--- config.mk ---
export PLATFORM = asap7
export DESIGN_NAME = mcp_datapath
export DESIGN_NICKNAME = d
export VERILOG_FILES = /design/src/rtl/mcp_datapath.sv
export SDC_FILE = /design/constraint.sdc
export NUM_CORES = 2
export LEC_CHECK = 0
export ABC_AREA = 1
export BUFFER_PORTS_ARGS = -buffer_cell BUFx4_ASAP7_75t_R
export CAP_MARGIN = 20
export CORE_MARGIN = 3
export CORE_UTILIZATION = 67
export CORNER = BC
export DETAILED_ROUTE_END_ITERATION = 12
export MAX_ROUTING_LAYER = M5
export PLACE_DENSITY = 0.86
export SLEW_MARGIN = 10
export SYNTH_ARGS = -nofsm -noshare
export SYNTH_HDL_FRONTEND = slang
export SYNTH_SLANG_ARGS = --single-unit
--- constraint.sdc ---
# times in ps, capacitances in fF
create_clock -name clk_i -period 1003 [get_ports clk_i]
set_input_delay 50.15 -clock clk_i [delete_from_list [all_inputs] [get_ports clk_i]]
set_output_delay 50.15 -clock clk_i [all_outputs]
set_load 5 [all_outputs]
--- src/rtl/mcp_datapath.sv ---
// Multicycle MIPS datapath: PC, IR, data/A/B/ALUOut registers and a 32x32 register file.
// Executes one micro-step per clock under the external controller's selects and enables.
module mcp_datapath #(
  parameter int               WIDTH    = 32,
  parameter logic [WIDTH-1:0] RESET_PC = '0
) (
  input  logic             clk_i,
  input  logic             reset_ni,
  input  logic             mem_to_reg_i,
  input  logic             reg_dst_rtrd_i,
  input  logic             instr_or_data_i,
  input  logic             pc_branch_i,
  input  logic [1:0]       b_alu_input_i2,
  input  logic             a_alu_input_i,
  input  logic             instr_we_i,
  input  logic             pc_write_i,
  input  logic             branch_i,
  input  logic             enable_wrf_i,
  input  logic [1:0]       alu_alt_ctrl_i2,
  input  logic [WIDTH-1:0] mem_rdata_i32,
  output logic [WIDTH-1:0] mem_addr_o32,
  output logic [WIDTH-1:0] mem_wdata_o32,
  output logic [5:0]       op_o6,
  output logic             zero_o,
  output logic [WIDTH-1:0] pc_o32
);

  localparam int NREG = 32;

  typedef enum logic [2:0] {
    ALU_ADD,
    ALU_SUB,
    ALU_AND,
    ALU_OR,
    ALU_SLT,
    ALU_ZERO
  } alu_sel_t;

  logic [WIDTH-1:0] pc_reg;
  logic [WIDTH-1:0] ir_reg;
  logic [WIDTH-1:0] data_reg;
  logic [WIDTH-1:0] a_reg;
  logic [WIDTH-1:0] b_reg;
  logic [WIDTH-1:0] alu_out_reg;
  logic [WIDTH-1:0] rf_reg [NREG];

  logic [WIDTH-1:0] pc_next;
  logic             pc_load;
  logic [WIDTH-1:0] imm_ext;
  logic [WIDTH-1:0] imm_sh;
  logic [WIDTH-1:0] src_a;
  logic [WIDTH-1:0] src_b;
  logic [WIDTH-1:0] alu_result;
  alu_sel_t         alu_sel;
  logic [4:0]       rs_addr;
  logic [4:0]       rt_addr;
  logic [4:0]       rf_waddr;
  logic [WIDTH-1:0] rf_wdata;
  logic [NREG-1:0]  rf_we;

  assign rs_addr  = ir_reg[25:21];
  assign rt_addr  = ir_reg[20:16];
  assign rf_waddr = reg_dst_rtrd_i ? ir_reg[15:11] : rt_addr;
  assign rf_wdata = mem_to_reg_i ? data_reg : alu_out_reg;

  assign imm_ext = {{(WIDTH-16){ir_reg[15]}}, ir_reg[15:0]};
  assign imm_sh  = {imm_ext[WIDTH-3:0], 2'b00};

  assign src_a = a_alu_input_i ? a_reg : pc_reg;

  always_comb begin
    src_b = b_reg;
    case (b_alu_input_i2)
      2'b00:   src_b = b_reg;
      2'b01:   src_b = WIDTH'(32'd4);
      2'b10:   src_b = imm_ext;
      default: src_b = imm_sh;
    endcase
  end

  // Unknown funct codes yield 0 so the controller sees zero_o = 1
  always_comb begin
    alu_sel = ALU_ADD;
    case (alu_alt_ctrl_i2)
      2'b01: alu_sel = ALU_SUB;
      2'b10: begin
        case (ir_reg[5:0])
          6'b100000: alu_sel = ALU_ADD;
          6'b100010: alu_sel = ALU_SUB;
          6'b100100: alu_sel = ALU_AND;
          6'b100101: alu_sel = ALU_OR;
          6'b101010: alu_sel = ALU_SLT;
          default:   alu_sel = ALU_ZERO;
        endcase
      end
      default: alu_sel = ALU_ADD;
    endcase
  end

  always_comb begin
    alu_result = '0;
    case (alu_sel)
      ALU_ADD: alu_result = src_a + src_b;
      ALU_SUB: alu_result = src_a - src_b;
      ALU_AND: alu_result = src_a & src_b;
      ALU_OR:  alu_result = src_a | src_b;
      ALU_SLT: alu_result = ($signed(src_a) < $signed(src_b)) ? WIDTH'(32'd1) : '0;
      default: alu_result = '0;
    endcase
  end

  assign zero_o  = (alu_result == '0);
  assign pc_next = pc_branch_i ? alu_out_reg : alu_result;
  assign pc_load = pc_write_i | (branch_i & zero_o);

  always_ff @(posedge clk_i or negedge reset_ni) begin
    if (!reset_ni) begin
      pc_reg      <= RESET_PC;
      ir_reg      <= '0;
      data_reg    <= '0;
      a_reg       <= '0;
      b_reg       <= '0;
      alu_out_reg <= '0;
    end else begin
      if (pc_load) pc_reg <= pc_next;
      if (instr_we_i) ir_reg <= mem_rdata_i32;
      data_reg    <= mem_rdata_i32;
      a_reg       <= rf_reg[rs_addr];
      b_reg       <= rf_reg[rt_addr];
      alu_out_reg <= alu_result;
    end
  end

  // Entry 0 never gets a write strobe, so it stays at its reset value of 0
  genvar gi;
  generate
    for (gi = 0; gi < NREG; gi++) begin : g_rf_we
      assign rf_we[gi] = (gi != 0) && enable_wrf_i && (rf_waddr == 5'(gi));
    end
  endgenerate

  always_ff @(posedge clk_i or negedge reset_ni) begin
    if (!reset_ni) begin
      for (int i = 0; i < NREG; i++) rf_reg[i] <= '0;
    end else begin
      for (int i = 0; i < NREG; i++) begin
        if (rf_we[i]) rf_reg[i] <= rf_wdata;
      end
    end
  end

  assign mem_addr_o32  = instr_or_data_i ? alu_out_reg : pc_reg;
  assign mem_wdata_o32 = b_reg;
  assign op_o6         = ir_reg[31:26];
  assign pc_o32        = pc_reg;

endmodule

==> run summary <==
The run finished, with violations left. The final reports fail on slew limit. The clock arrives with 15.6 ps of skew. Data on the critical path is required at its endpoint by 953 ps.

For this run, the total global-route usage over all layers was measured as 22.7%. The design draws 8.53 mW. TritonCTS built the clock tree. Adding up every negative setup slack in the final design gives 0 ps. For the total vias in the final route, the log shows 92000. Routability-driven placement finished with a final weighted congestion of 0.753. The floorplan die area was 2280 um2. The signal on the critical path passes through INVx1 -> NOR2x1 -> AND3x1 -> AOI21x1 -> OAI21x1 -> NOR3x2 -> INVx1 -> AOI21x1 -> AOI22x1 -> NAND2x1 -> NOR3x1 -> NAND2x1 -> NOR2x1 -> NAND3x1 -> INVx1 -> BUFx4. After synthesis the netlist holds a flip-flop and latch count of 1184. After clock tree synthesis, the flow added hold-fix buffers numbering 170. After clock tree synthesis, the setup repair step added 0 buffers. The die height is 47.8 um, and the power density over the cells is 6870 nW/um2. The sort of element at the end of the critical path was a primary output. For the filler cell count, the log shows 8409. The count of max-cap constraint violations is 0. Along the worst path, the maximum fanout reaches 19. Wires add up to 34500 um. Entering global routing, the biggest net connects 138 pins.

CTS placed an instance of BUFx8_ASAP7_75t_R at the clock tree root. The run gives 9875 as the net count reported at finish. In this design, the stage delay of the slowest critical-path cell is 91 ps. The logs give 3 for the clock tree buffer depth and 1 for the synthesis warning total.

The placement row count is 153. For the number of antenna repair diodes, the log shows 0. The count of pins over their slew limit was 22; the fraction of final layout cells with drive strength greater than 1 was 30.0%. The tools report the launch instance of the worst register-to-register path as ir_reg[4]$_DFFE_PN0P_. For the arrival time reported for the critical path endpoint, the log shows 605 ps. For flop-to-flop paths, the worst setup slack is 408 ps. The max-slew headroom at the worst pin came out at -7.47%. Clock-pin slew was measured on the worst setup and hold paths at 17 ps. The tools report the final hold violation count as 0. Signed area change from the synthesized netlist to the final layout: 6.13%.

Net load switching power: 3.22 mW. The TritonCTS buffer count was 60. The region available for standard cell placement spans 1720 um2. After routing the design area is 1240 um2. In this run the critical register-to-register path is captured at pc_o32[30]$_DFFE_PN0P_.

Summing all placed instances gives a cell area of 1200 um2. The clock network accounts for 15.4% of the total power. For this run, the top clock speed supported by timing is 1530 MHz.

The first-pass GRT wire length was 49500 um. The H-tree was split into 2 levels. Setup violations remaining at the end of the flow were counted as 0.

By instance count, the cell type seen most on the critical path is INVx1_ASAP7_75t_R. Net switching is 37.7% of the power. The post-route worst hold slack is 6.25 ps.

The post-route antenna net violation count is 0. The wire length per cell after detailed routing came out at 3.36 um. The logs give 40.0% for the part of the total power dissipated in sequential elements and 5.31 mW for the internal power consumption.

The run gives 1184 as the sink count of the clock tree. After layout, the minimum clock period comes to 655 ps. Dividing the final minimum period by the clock period gives 65.3%. The min-delay analysis places its worst path in the category primary input to async pin. Number of placed I/O pins: 150. The gate count of the mapped netlist is 8926. The number of global-route vias before repair was 78700; the cell count of the worst reg-to-reg path was 18.

For this run, the share of the core covered by cells in the final layout is 72.1%. Slew at the pin with the worst max-slew slack: 344 ps. Summing every instance area after synthesis gives 1170 um2.

The mean area per synthesized cell came out at 0.131 um2. For this run, the register share of the synthesized area comes to 38.3%. The floorplan step set the die width to 47.8 um. Count of buffers inserted at the top-level ports: 149. For this configuration, the core starts out at a cell density of 67.9%. For this design the static power due to leakage is 641 nW. The flip-flop count of the largest register after layout was 992. The worst-case IR drop observed on VDD is 3.35 mV. Setup repair after global routing left no endpoint under its margin. Once detailed placement completed, the half-perimeter wirelength came to 20500 um. Using the TritonRoute via totals, the vias-per-cell ratio works out to 8.97. The logs give 0 for the overall overflow remaining after global route and 97 ps for the insertion delay of the later-clocked pin in the worst-skew pair.

The number of detailed-routing iterations run before antenna repair was 4. The worst setup path is launched from a register. The critical path start-end classification is register to primary output. The logs give 41 for the distinct cell type count of the synthesized netlist and 2436 for the violation count after the first detailed-route iteration.

Library cell contributing the largest single delay on the critical path: INVx1_ASAP7_75t_R. The part of the total power dissipated in combinational logic is 44.6%, and the post-route DRC violation count is 0.
logic make-up (layout without fill, tap and decap cells):
group	after synthesis	in the layout	synth area share, %
compound gates	4183	4183	36.4
xor+xnor	43	43	0.589
fa+ha+maj	7	7	0.0971
buf+inv	1341	1103	7.24
flops	1184	1184	38.3
other cells	1	1184	0.00374
simple gates	2167	2167	17.3
synthesized netlist by cell type (all sizes together):
| master | number | area [um2] |
|---|---|---|
| AOI211 | 14 | 2.45 |
| OAI21 | 529 | 61.7 |
| AOI21 | 220 | 25.7 |
| MAJ | 4 | 0.525 |
| OA211 | 45 | 5.25 |
| DFFASRHQN | 1184 | 449 |
| NAND3 | 95 | 15.6 |
| OR2 | 15 | 1.31 |
| FA | 3 | 0.612 |
| TIEHI | 1 | 0.0437 |
| OR3 | 2 | 0.175 |
| AND4 | 3 | 0.306 |
| NOR3 | 26 | 4.30 |
| INV | 561 | 24.8 |
| AO21 | 1151 | 101 |
| AO32 | 109 | 12.7 |
| AND3 | 88 | 7.70 |
| NAND2 | 1120 | 101 |
| BUF | 780 | 60.0 |
| OA22 | 33 | 4.81 |
| OR5 | 1 | 0.117 |
| AND2 | 80 | 7.00 |
| XNOR2 | 2 | 0.321 |
| NOR2 | 737 | 65.6 |
| XOR2 | 41 | 6.58 |
| OA21 | 2074 | 212 |
| AOI22 | 8 | 1.17 |
placed cells by master, fill, tap and decap left out, drive strengths merged:
cell type / Yosys / routed
NOR3: 26 / 26
AOI21: 220 / 220
OA22: 33 / 33
CKINVDC: 0 / 2
XOR2: 41 / 41
AO32: 109 / 109
NAND3: 95 / 95
OR2: 15 / 15
AOI22: 8 / 8
AOI211: 14 / 14
NOR2: 737 / 737
DFFASRHQN: 1184 / 1184
AO21: 1151 / 1151
MAJ: 4 / 4
OR3: 2 / 2
XNOR2: 2 / 2
OAI21: 529 / 529
OA21: 2074 / 2074
AND4: 3 / 3
TIEHI: 1 / 1184
AND3: 88 / 88
FA: 3 / 3
OR5: 1 / 1
NAND2: 1120 / 1120
OA211: 45 / 45
INV: 561 / 582
BUF: 780 / 519
AND2: 80 / 80
worst max path at each step:
stage / start / to / slack [ps] / cells after the start
2_1_floorplan: a_alu_input_i / pc_o32[15]$_DFFE_PN0P_ / 514 / 26
3_3_place_gp: b_alu_input_i2[0] / pc_o32[30]$_DFFE_PN0P_ / 386 / 25
3_5_place_dp: b_alu_input_i2[0] / pc_o32[24]$_DFFE_PN0P_ / 377 / 25
4_1_cts: ir_reg[4]$_DFFE_PN0P_ / zero_o / 348 / 16
5_1_grt: ir_reg[4]$_DFFE_PN0P_ / zero_o / 331 / 16
6_report: ir_reg[4]$_DFFE_PN0P_ / zero_o / 348 / 16
area by class of cell:
class / count / area (um2) / area share (%)
flip-flops and latches: 1184 / 449 / 36.1
clock inverters: 23 / 2.55 / 0.205
tie cells: 1184 / 51.8 / 4.17
multi-input cells: 6400 / 639 / 51.4
repair buffers: 434 / 41.7 / 3.35
inverters: 561 / 25.0 / 2.01
clock buffers: 85 / 22.6 / 1.82
well taps: 383 / 11.2 / 0.899
power by group through the flow:
stage                     clock (mW)  combinational, mW  sequential, mW
after global routing            1.35               3.91            3.44
after floorplan                    0               3.28            3.34
after global placement             0               3.66            3.42
final                           1.31               3.80            3.41
after CTS                       1.30               3.73            3.40
after detailed placement           0               3.70            3.44
critical path: cells and delay by family (launching register included):
kind / cells / cell delay (ps)
buf+inv: 4 / 141
compound gates: 4 / 119
flops: 1 / 61
simple gates: 8 / 173
stage by stage:
stage,cells,setup WS [ps]
2_1_floorplan,10100,514
3_3_place_gp,9966,386
3_5_place_dp,9971,377
4_1_cts,10200,348
5_1_grt,10300,331
6_report,10300,348
per-layer routing:
layer / GRT usage [%] / vias to the layer above / routed length, um
M7: - / - / 0
M6: - / 0 / 0
M5: 3.07 / 0 / 1040
M4: 7.73 / 783 / 7710
M3: 35.2 / 10800 / 16500
M2: 39.2 / 49500 / 9230
M1: - / 30800 / -
No activity file was read; power rests on OpenSTA's default activity.
